### src/rtl/brg_param_pkg.sv
// brg_param_pkg: shared SPART constants and divisor helper for the baud-rate generator
package brg_param_pkg;
  localparam int SPART_DATA_W = 8;
  localparam int SPART_OSR = 16;
  function automatic int calc_div(int clk_hz, int baud);
    return (clk_hz + baud * SPART_OSR / 2) / (baud * SPART_OSR) - 1;
  endfunction
  localparam int DIV_25M_4800 = calc_div(25_000_000, 4800);
  localparam int DIV_25M_9600 = calc_div(25_000_000, 9600);
  localparam int DIV_25M_19200 = calc_div(25_000_000, 19200);
  localparam int DIV_25M_38400 = calc_div(25_000_000, 38400);
  localparam int DIV_50M_4800 = calc_div(50_000_000, 4800);
  localparam int DIV_50M_9600 = calc_div(50_000_000, 9600);
  localparam int DIV_50M_19200 = calc_div(50_000_000, 19200);
  localparam int DIV_50M_38400 = calc_div(50_000_000, 38400);
  localparam int DIV_100M_4800 = calc_div(100_000_000, 4800);
  localparam int DIV_100M_9600 = calc_div(100_000_000, 9600);
  localparam int DIV_100M_19200 = calc_div(100_000_000, 19200);
  localparam int DIV_100M_38400 = calc_div(100_000_000, 38400);
endpackage

### src/rtl/brg_param_if.sv
// brg_param_if: control/load inputs and tick outputs of the baud-rate generator
interface brg_param_if import brg_param_pkg::*; ();
  logic brg_en;
  logic load_low;
  logic load_high;
  logic [SPART_DATA_W-1:0] data_in;
  logic sample_tick;
  logic baud_tick;
  logic brg_ready;
  logic pending;
  modport master(output brg_en, load_low, load_high, data_in, input sample_tick, baud_tick, brg_ready, pending);
  modport slave(input brg_en, load_low, load_high, data_in, output sample_tick, baud_tick, brg_ready, pending);
endinterface

### src/rtl/brg_param_div_cnt.sv
// brg_div_cnt: reloadable down counter with enable and terminal-count flag
module brg_div_cnt #(
  parameter int W = 16,
  parameter logic [W-1:0] RST_VAL = '0
) (
  input  logic         clk,
  input  logic         rst,
  input  logic         i_en,
  input  logic         i_load,
  input  logic [W-1:0] i_load_val,
  output logic         o_tc
);
  logic [W-1:0] r_cnt;
  assign o_tc = (r_cnt == '0);
  // reload takes priority over counting down
  always_ff @(posedge clk)
    if (rst) r_cnt <= RST_VAL;
    else if (i_load) r_cnt <= i_load_val;
    else if (i_en) r_cnt <= r_cnt - 1'b1;
endmodule

### src/rtl/brg_param.sv
// brg_param: baud-rate generator with double-buffered divisor and oversampled ticks
module brg_param import brg_param_pkg::*; #(
  parameter int DIV_W = 16,
  parameter int OSR = SPART_OSR,
  parameter logic [DIV_W-1:0] RESET_DIV = DIV_W'(DIV_50M_19200)
) (
  input logic clk,
  input logic rst,
  brg_param_if.slave bus
);
  localparam int OS_W = $clog2(OSR);
  logic [DIV_W-1:0] r_shadow, r_active, w_reload;
  logic r_wrote_lo, r_wrote_hi, r_sample, r_baud, r_ready;
  logic w_pending, w_run, w_div_tc, w_os_tc, w_tc, w_commit;
  assign w_pending = r_wrote_lo & r_wrote_hi;
  assign w_run = bus.brg_en & (|r_active);
  assign w_tc = w_run & w_div_tc;
  // a zero divisor never reaches terminal count, so a pending shadow commits immediately
  assign w_commit = w_pending & (w_tc | ~|r_active);
  assign w_reload = w_commit ? r_shadow : r_active;
  assign bus.sample_tick = r_sample;
  assign bus.baud_tick = r_baud;
  assign bus.brg_ready = r_ready;
  assign bus.pending = w_pending;
  brg_div_cnt #(.W(DIV_W), .RST_VAL(RESET_DIV)) u_div (
    .clk(clk), .rst(rst), .i_en(w_run), .i_load(w_tc | w_commit), .i_load_val(w_reload), .o_tc(w_div_tc)
  );
  brg_div_cnt #(.W(OS_W), .RST_VAL(OS_W'(OSR - 1))) u_os (
    .clk(clk), .rst(rst), .i_en(w_tc), .i_load(w_tc & w_os_tc), .i_load_val(OS_W'(OSR - 1)), .o_tc(w_os_tc)
  );
  // shadow loads, commit into the active divisor, and registered tick outputs
  always_ff @(posedge clk)
    if (rst) begin
      r_shadow <= RESET_DIV;
      r_active <= RESET_DIV;
      r_wrote_lo <= 1'b0;
      r_wrote_hi <= 1'b0;
      r_sample <= 1'b0;
      r_baud <= 1'b0;
      r_ready <= 1'b0;
    end else begin
      if (bus.load_low) r_shadow[7:0] <= bus.data_in;
      else if (bus.load_high) r_shadow[DIV_W-1:8] <= bus.data_in[DIV_W-9:0];
      r_wrote_lo <= (r_wrote_lo & ~w_commit) | bus.load_low;
      r_wrote_hi <= (r_wrote_hi & ~w_commit) | (bus.load_high & ~bus.load_low);
      if (w_commit) r_active <= r_shadow;
      r_sample <= w_tc;
      r_baud <= w_tc & w_os_tc;
      r_ready <= w_run;
    end
endmodule

### src/flat_wrapper.sv
// flat-port wrapper written by rule: the top's interface ports become plain ports
module brg_param_flat import brg_param_pkg::*;
#(
  parameter int DIV_W = 16,
  parameter int OSR = SPART_OSR,
  parameter logic [DIV_W-1:0] RESET_DIV = DIV_W'(DIV_50M_19200)
)
  (clk, rst, bus_brg_en, bus_load_low, bus_load_high, bus_data_in, bus_sample_tick, bus_baud_tick, bus_brg_ready, bus_pending);
  brg_param_if bus_i ();
  input logic clk;
  input logic rst;
  input wire logic [$bits(bus_i.brg_en)-1:0] bus_brg_en;
  input wire logic [$bits(bus_i.load_low)-1:0] bus_load_low;
  input wire logic [$bits(bus_i.load_high)-1:0] bus_load_high;
  input wire logic [$bits(bus_i.data_in)-1:0] bus_data_in;
  output wire logic [$bits(bus_i.sample_tick)-1:0] bus_sample_tick;
  output wire logic [$bits(bus_i.baud_tick)-1:0] bus_baud_tick;
  output wire logic [$bits(bus_i.brg_ready)-1:0] bus_brg_ready;
  output wire logic [$bits(bus_i.pending)-1:0] bus_pending;
  assign bus_i.brg_en = bus_brg_en;
  assign bus_i.load_low = bus_load_low;
  assign bus_i.load_high = bus_load_high;
  assign bus_i.data_in = bus_data_in;
  assign bus_sample_tick = bus_i.sample_tick;
  assign bus_baud_tick = bus_i.baud_tick;
  assign bus_brg_ready = bus_i.brg_ready;
  assign bus_pending = bus_i.pending;
  brg_param #(.DIV_W(DIV_W), .OSR(OSR), .RESET_DIV(RESET_DIV)) u_core (.clk(clk), .rst(rst), .bus(bus_i));
endmodule
### config.mk
export PLATFORM = ihp-sg13g2
export DESIGN_NAME = brg_param_flat
export DESIGN_NICKNAME = d
export VERILOG_FILES = /design/src/rtl/brg_param_pkg.sv /design/src/rtl/brg_param_if.sv /design/src/rtl/brg_param_div_cnt.sv /design/src/rtl/brg_param.sv /design/src/flat_wrapper.sv
export SDC_FILE = /design/constraint.sdc
export NUM_CORES = 1
export LEC_CHECK = 0
export ABC_AREA = 1
export BUFFER_PORTS_ARGS = -buffer_cell sg13g2_buf_2
export CELL_PAD_IN_SITES_DETAIL_PLACEMENT = 1
export CELL_PAD_IN_SITES_GLOBAL_PLACEMENT = 1
export CORE_MARGIN = 25
export CORE_UTILIZATION = 40
export CTS_BUF_LIST = sg13g2_buf_2 sg13g2_buf_4 sg13g2_buf_8
export DETAILED_ROUTE_END_ITERATION = 16
export HOLD_SLACK_MARGIN = 0.02
export PLACE_DENSITY = 0.68
export SLEW_MARGIN = 20
export SYNTH_ARGS = -nofsm -noshare
export SYNTH_HDL_FRONTEND = slang
export SYNTH_SLANG_ARGS = --single-unit
### constraint.sdc
create_clock -name clk -period 2 [get_ports clk]
set_input_delay 0.2 -clock clk [delete_from_list [all_inputs] [get_ports clk]]
set_output_delay 0.2 -clock clk [all_outputs]
set_load 0.05 [all_outputs]
==> results of run 1 <==
registers in the layout, indices dropped and copies added, names as in the netlist:
register,count
u_core.bus.baud_tick,1
u_core.bus.brg_ready,1
u_core.bus.sample_tick,1
u_core.r_active,16
u_core.r_shadow,16
u_core.r_wrote_hi,1
u_core.r_wrote_lo,1
u_core.u_div.r_cnt,16
u_core.u_os.r_cnt,4
worst max-delay path, stage by stage (launching register included):
cell and delay, ns:
dfrbpq_2 0.19, nor2_2 0.07, nand4_1 0.17, nor3_2 0.14
nand4_1 0.19, nor3_2 0.15, nand3_1 0.16, nor2_2 0.09
nand3_1 0.12, nand2_2 0.08, buf_4 0.12, nand3_1 0.12
nand2_1 0.06, nand3_1 0.10, nand2_1 0.06
cell families (layout without fill, tap and decap cells):
| kind of cell | after synthesis | in the layout | synth area share, % |
|---|---|---|---|
| compound gates | 89 | 89 | 15.74 |
| xor+xnor | 6 | 6 | 1.660 |
| buf+inv | 53 | 133 | 7.333 |
| flops | 57 | 57 | 53.23 |
| other cells | 1 | 57 | 0.1384 |
| simple gates | 135 | 135 | 21.90 |
layout by cell type (no fill, tap or decap):
cell / instances
a21o_1: 5
dfrbpq_1: 55
a21oi_1: 39
nor2b_1: 2
buf_8: 19
nand2_1: 44
xor2_1: 1
nand2b_1: 13
nor2_2: 6
inv_2: 1
xnor2_1: 5
nor2_1: 11
nand4_1: 4
o21ai_1: 43
nand3_1: 33
buf_4: 6
tiehi: 57
a21oi_2: 2
buf_2: 20
nor3_2: 3
nor3_1: 2
dfrbpq_2: 2
nand2_2: 10
inv_1: 44
dlygate4sd3_1: 1
nor4_1: 5
and2_1: 1
nor2b_2: 1
buf_1: 42
stage by stage:
step	util (%)	total power [uW]	area, um^2	setup WS [ns]	hold WS [ns]
after floorplan	-	1665	5652	0.04146	0.2542
after global placement	47.43	1705	5915	0.07424	0.2821
after detailed placement	47.43	1708	5915	0.002765	0.2771
after CTS	50.94	2679	6352	0.03249	0.03896
after global routing	53.03	2768	6613	-0.1147	0.04671
final	53.03	2667	6613	0.05435	0.05756
power by group:
group          internal (uW)  switching (uW)  total (uW)
Sequential              1560            14.1        1570
Combinational           44.7            84.7         129
Clock                    612             352         965
layout make-up:
type	instances	area [um^2]	share of cell area [%]
repair buffers	71	645.9	9.767
clock buffers	17	391.9	5.926
tie cells	57	413.7	6.255
flip-flops and latches	57	2796	42.28
multi-input cells	230	2119	32.04
inverters	38	208.7	3.155
clock inverters	7	38.10	0.5761
what timing repair did:
| item | CTS | global route |
|---|---|---|
| setup endpoints to repair | 1 | 38 |
| pin swaps | 1 | 14 |
| endpoints found under the hold margin | 0 | 1 |
| hold buffers | 0 | 1 |
| gates resized for setup | 0 | 27 |
| setup buffers | 1 | 16 |
per-layer routing:
| metal | GRT usage [%] | wire [um] | vias up |
|---|---|---|---|
| Metal5 | 0 | 14 | - |
| Metal1 | - | - | 1398 |
| Metal4 | 0 | 154 | 2 |
| Metal3 | 8.986 | 4417 | 35 |
| Metal2 | 14.50 | 6106 | 1135 |
final timing paths:
check / startpoint / to / slack (ns) / cells after the start
worst max register to register: u_core.u_div.r_cnt[1]$_SDFFE_PP1P_ / u_core.u_div.r_cnt[9]$_SDFFE_PP0P_ / 0.05 / 14
worst min register to register: u_core.u_os.r_cnt[3]$_SDFFE_PP1P_ / u_core.bus.baud_tick$_SDFF_PP0_ / 0.28 / 1
worst max-delay path: u_core.u_div.r_cnt[1]$_SDFFE_PP1P_ / u_core.u_div.r_cnt[9]$_SDFFE_PP0P_ / 0.05 / 14
worst min-delay path: bus_data_in[3] / u_core.r_shadow[3]$_SDFFE_PP0P_ / 0.06 / 3
==> impl_metrics.py, run 1 <==
metrics = {
    "detailed_routing": {
        "via_per_inst": 5.388,
        "antenna_left": 0,
        "route.vias.total": 2570,
        "first_iter_violations": 131,
        "wl_um": 10690,
        "drc": 0,
        "first_pass_iters": 4,
        "wl_per_cell_um": 22.42,
    },
    "status": {
        "violations": "fanout limit",
        "status": "finished, violations left",
    },
    "timing": {
        "worst_pin_slew_ns": 0.2660,
        "drv_slew": 0,
        "drv_fanout": 1,
        "skew_ns": 0.005710,
        "tns_ns": 0,
        "setup_violations": 0,
        "hold_viol": 0,
        "rsz0062_at_grt": "yes",
        "max_freq_ghz": 0.5140,
        "period_share_pct": 97.28,
        "relSlewSlack_pct": 89.39,
        "min_period_ns": 1.946,
    },
    "cts": {
        "cts_buffer_depth": 2,
        "numCtsBuffers": 17,
        "cts_tree": "built",
        "cts.sinks": 57,
        "clock_latency_ns": 0.33,
        "root_buffer": "buf_4",
        "htree_levels": 4,
        "clk_pin_slew_ns": 0.03,
    },
    "floorplan": {
        "io-pin-count": 17,
        "die_h_um": 164.5,
        "die_x_um": 164.5,
        "n_tap_cell": 0,
        "start_util_pct": 42.06,
        "fp.dieArea_um2": 27070,
        "rows": 29,
        "core-area_um2": 12470,
    },
    "grt": {
        "grt_pass1_wl_um": 17010,
        "grt_pass1_vias": 2743,
        "track_usage_pct": 5.722,
        "antenna_found_initial": 0,
        "gr-total-overflow": 0,
        "grt_max_degree": 17,
    },
    "critical_path": {
        "cp_data_arrival_time_ns": 2.16,
        "start_kind": "flip-flop",
        "path_class": "reg2reg",
        "required_ns": 2.21,
        "critPathCaptureType": "flip-flop",
        "critPathMaxFanout": 7,
    },
    "synthesis": {
        "yosysMostFrequentCell": "dfrbpq_1",
        "yosysTopAreaCell": "dfrbpq_1",
        "syn_area_um2": 5245,
        "yosysWarningCount": 1,
        "synth_area_leaders": "dfrbpq_1 53%, o21ai_1 7.4%, a21oi_1 7.1%, nand2_1 6.9%, nand3_1 5.7%",
        "synth.distinct_cells": 24,
        "ys.flop_type": "dfrbpq_1",
        "ys_ff_latch": 57,
        "avgSynthCellArea_um2": 15.38,
        "syn_inst": 341,
        "synthTopCellsByCount": "57 x dfrbpq_1, 50 x nand2_1, 43 x o21ai_1",
        "ys_seq_area_share_pct": 53.23,
        "synth_top_area_share_pct": 53.23,
    },
    "place": {
        "portBuffers": 16,
        "place.gp.congestion": 0.4688,
        "dp_hpwl_um": 7982,
        "dp_cells": 435,
    },
    "power_and_ir_drop": {
        "power_density_nw_per_um2": 403.3,
        "total_leakage_power_uw": 0.3522,
        "irDropWorstVdd_v": 0.009423,
    },
    "finish": {
        "area_delta_synth_final_pct": 26.08,
        "fin_cells": 477,
        "drive_gt1_share_pct": 14.68,
        "num_antenna_cells": 0,
        "nFillCells": 879,
        "fin_nets": 485,
    },
    "job": {
        "cap_violations": 0,
    },
    "min_path": {
        "hp-class": "in2reg",
    },
}
Power figures use the tool's default switching activity.
==> inputs of run 2 (changes only) <==
--- a/config.mk
+++ b/config.mk
@@ -9,12 +9,13 @@
 export BUFFER_PORTS_ARGS = -buffer_cell sg13g2_buf_2
 export CELL_PAD_IN_SITES_DETAIL_PLACEMENT = 1
 export CELL_PAD_IN_SITES_GLOBAL_PLACEMENT = 1
+export CORE_ASPECT_RATIO = 0.6
 export CORE_MARGIN = 25
 export CORE_UTILIZATION = 40
 export CTS_BUF_LIST = sg13g2_buf_2 sg13g2_buf_4 sg13g2_buf_8
 export DETAILED_ROUTE_END_ITERATION = 16
 export HOLD_SLACK_MARGIN = 0.02
-export PLACE_DENSITY = 0.68
+export PLACE_DENSITY = 0.65
 export SLEW_MARGIN = 20
 export SYNTH_ARGS = -nofsm -noshare
 export SYNTH_HDL_FRONTEND = slang
==> constraint.sdc (replaced) <==
create_clock -name clk -period 2.2 [get_ports clk]
set_input_delay 0.22 -clock clk [delete_from_list [all_inputs] [get_ports clk]]
set_output_delay 0.22 -clock clk [all_outputs]
set_load 0.05 [all_outputs]
==> impl_metrics.py, run 2 (synthesized netlist as in run 1, its figures left out) <==
metrics = {
    "status": {
        "status": "finished, violations left",
        "violations": "fanout limit",
    },
    "detailed_routing": {
        "route.vias.total": 2554,
        "route.metal3.wl_um": 5331,
        "antenna_left": 0,
        "wl_per_cell_um": 23.84,
        "route.metal4.wl_um": 111,
        "first_iter_violations": 141,
        "drt-metal2-wl_um": 5712,
        "wl_um": 11160,
        "drc": 0,
        "via_per_inst": 5.457,
        "first_pass_iters": 4,
    },
    "floorplan": {
        "die_h_um": 138.7,
        "die_x_um": 197.8,
        "fp.dieArea_um2": 27440,
        "n_tap_cell": 0,
        "rows": 23,
        "start_util_pct": 40.94,
        "core-area_um2": 12810,
        "io-pin-count": 17,
    },
    "cts": {
        "clk_pin_slew_ns": 0.03,
        "cts_buffer_depth": 2,
        "clock_latency_ns": 0.23,
        "cts_tree": "built",
        "cts.sinks": 57,
        "htree_levels": 4,
        "numCtsBuffers": 17,
        "root_buffer": "buf_8",
    },
    "timing": {
        "rsz0062_at_grt": "yes",
        "drv_slew": 0,
        "period_share_pct": 96.74,
        "relSlewSlack_pct": 89.21,
        "min_period_ns": 2.128,
        "max_freq_ghz": 0.4698,
        "skew_ns": 0.003758,
        "setup_violations": 0,
        "hold_viol": 0,
        "layout_setup_ws_ns": 0.07162,
        "drv_fanout": 1,
        "worst_pin_slew_ns": 0.2706,
    },
    "grt": {
        "grt_max_degree": 17,
        "track_usage_pct": 5.687,
        "grt_pass1_wl_um": 17550,
        "grt_pass1_vias": 2742,
        "gr-total-overflow": 0,
        "antenna_found_initial": 0,
    },
    "finish": {
        "drive_gt1_share_pct": 10.68,
        "area_delta_synth_final_pct": 22.45,
        "fin_nets": 476,
        "final_cell_mix": "57 x dfrbpq_1, 57 x tiehi, 50 x nand2_1",
        "nFillCells": 917,
        "num_antenna_cells": 0,
        "largest_registers": "u_core.r_active (16), u_core.r_shadow (16), u_core.u_div.r_cnt (16)",
        "post-route-util_pct": 50.13,
    },
    "power_and_ir_drop": {
        "p_int_uw": 2025,
        "pwr-share-seq_pct": 58.6,
        "power_density_nw_per_um2": 380.9,
        "p_total_uw": 2446,
        "irDropWorstVdd_v": 0.004011,
        "swShare_pct": 17.21,
        "clock_power_share_pct": 36.8,
        "p_sw_uw": 421.1,
        "total_leakage_power_uw": 0.3829,
        "pwr-share-comb_pct": 4.6,
    },
    "min_path": {
        "whs_path_depth": 3,
        "hp-class": "in2reg",
    },
    "job": {
        "cap_violations": 0,
    },
    "critical_path": {
        "required_ns": 2.30,
        "path_class": "reg2reg",
        "rr_worst_depth": 14,
        "cp_data_arrival_time_ns": 2.23,
        "critPathMaxFanout": 8,
        "start_kind": "flip-flop",
        "critPathCaptureType": "flip-flop",
    },
    "place": {
        "portBuffers": 16,
        "dp_hpwl_um": 8419,
        "place.gp.congestion": 0.4579,
        "place_ws_ns": 0.01662,
    },
}
## run 2: cell count changes in the layout (fill, tap and decap cells not counted), sizes merged
cell,change
dlygate4sd3,-1
buf,-8
## run 2: routing by layer
metal   global-route usage (%)  vias up  share of wire (%)
Metal1                       -     1369                  -
Metal2                   13.02     1159                 51
Metal3                   9.932       26                 48
Metal4                  0.1129        0                1.0
Metal5                       0        -                  0
## run 2: worst paths after layout
path                                            from                                  to  slack, ns
setup / recovery  u_core.u_div.r_cnt[0]$_SDFFE_PP0P_  u_core.u_div.r_cnt[5]$_SDFFE_PP1P_       0.07
hold / removal                        bus_data_in[6]     u_core.r_shadow[6]$_SDFFE_PP0P_       0.18
setup reg to reg  u_core.u_div.r_cnt[0]$_SDFFE_PP0P_  u_core.u_div.r_cnt[5]$_SDFFE_PP1P_       0.07
hold reg to reg    u_core.u_os.r_cnt[3]$_SDFFE_PP1P_     u_core.bus.baud_tick$_SDFF_PP0_       0.28
## run 2: layout make-up
type | instances | area [um^2] | area share [%]
Clock buffer | 17 | 401.0 | 6.243
Tie cell | 57 | 413.7 | 6.441
Clock inverter | 7 | 38.10 | 0.5932
Sequential cell | 57 | 2792 | 43.47
Multi-Input combinational cell | 230 | 2061 | 32.09
Inverter | 38 | 208.7 | 3.249
Timing Repair Buffer | 62 | 508.0 | 7.910
## run 2: power groups by stage
| stage | clock network (uW) | registers [uW] | logic (uW) |
|---|---|---|---|
| finish | 901 | 1430 | 113 |
| detailed placement | 0 | 1440 | 111 |
| global route | 979 | 1440 | 129 |
| CTS | 922 | 1430 | 111 |
| floorplan | 0 | 1440 | 74.3 |
| global placement | 0 | 1440 | 109 |
## run 2: what timing repair did
action / CTS / global route
endpoints found under the hold margin: 0 / 0
setup buffers: 0 / 12
hold buffers: 0 / 0
gates resized for setup: 0 / 5
setup endpoints to repair: 0 / 25
## run 2: per-stage QoR
stage	cells	cell area, um^2	hold slack [ns]	TNS [ns]
6_report	468	6423	0.1759	0
5_1_grt	468	6423	0.1733	-0.3487
3_5_place_dp	432	5886	0.2736	0
2_1_floorplan	397	5652	0.2542	0
4_1_cts	456	6325	0.1667	0
3_3_place_gp	432	5886	0.2710	0
## run 2: critical path, stage by stage, from the launching register on
cell	delay (ns)
dfrbpq_1	0.21
nor2_2	0.10
nand4_1	0.16
nor3_2	0.14
nand4_1	0.20
nor3_2	0.18
nand3_1	0.16
nor2_2	0.13
nand3_1	0.16
nand2_2	0.09
buf_1	0.11
buf_8	0.09
buf_2	0.13
nand3_1	0.10
nand2_1	0.06
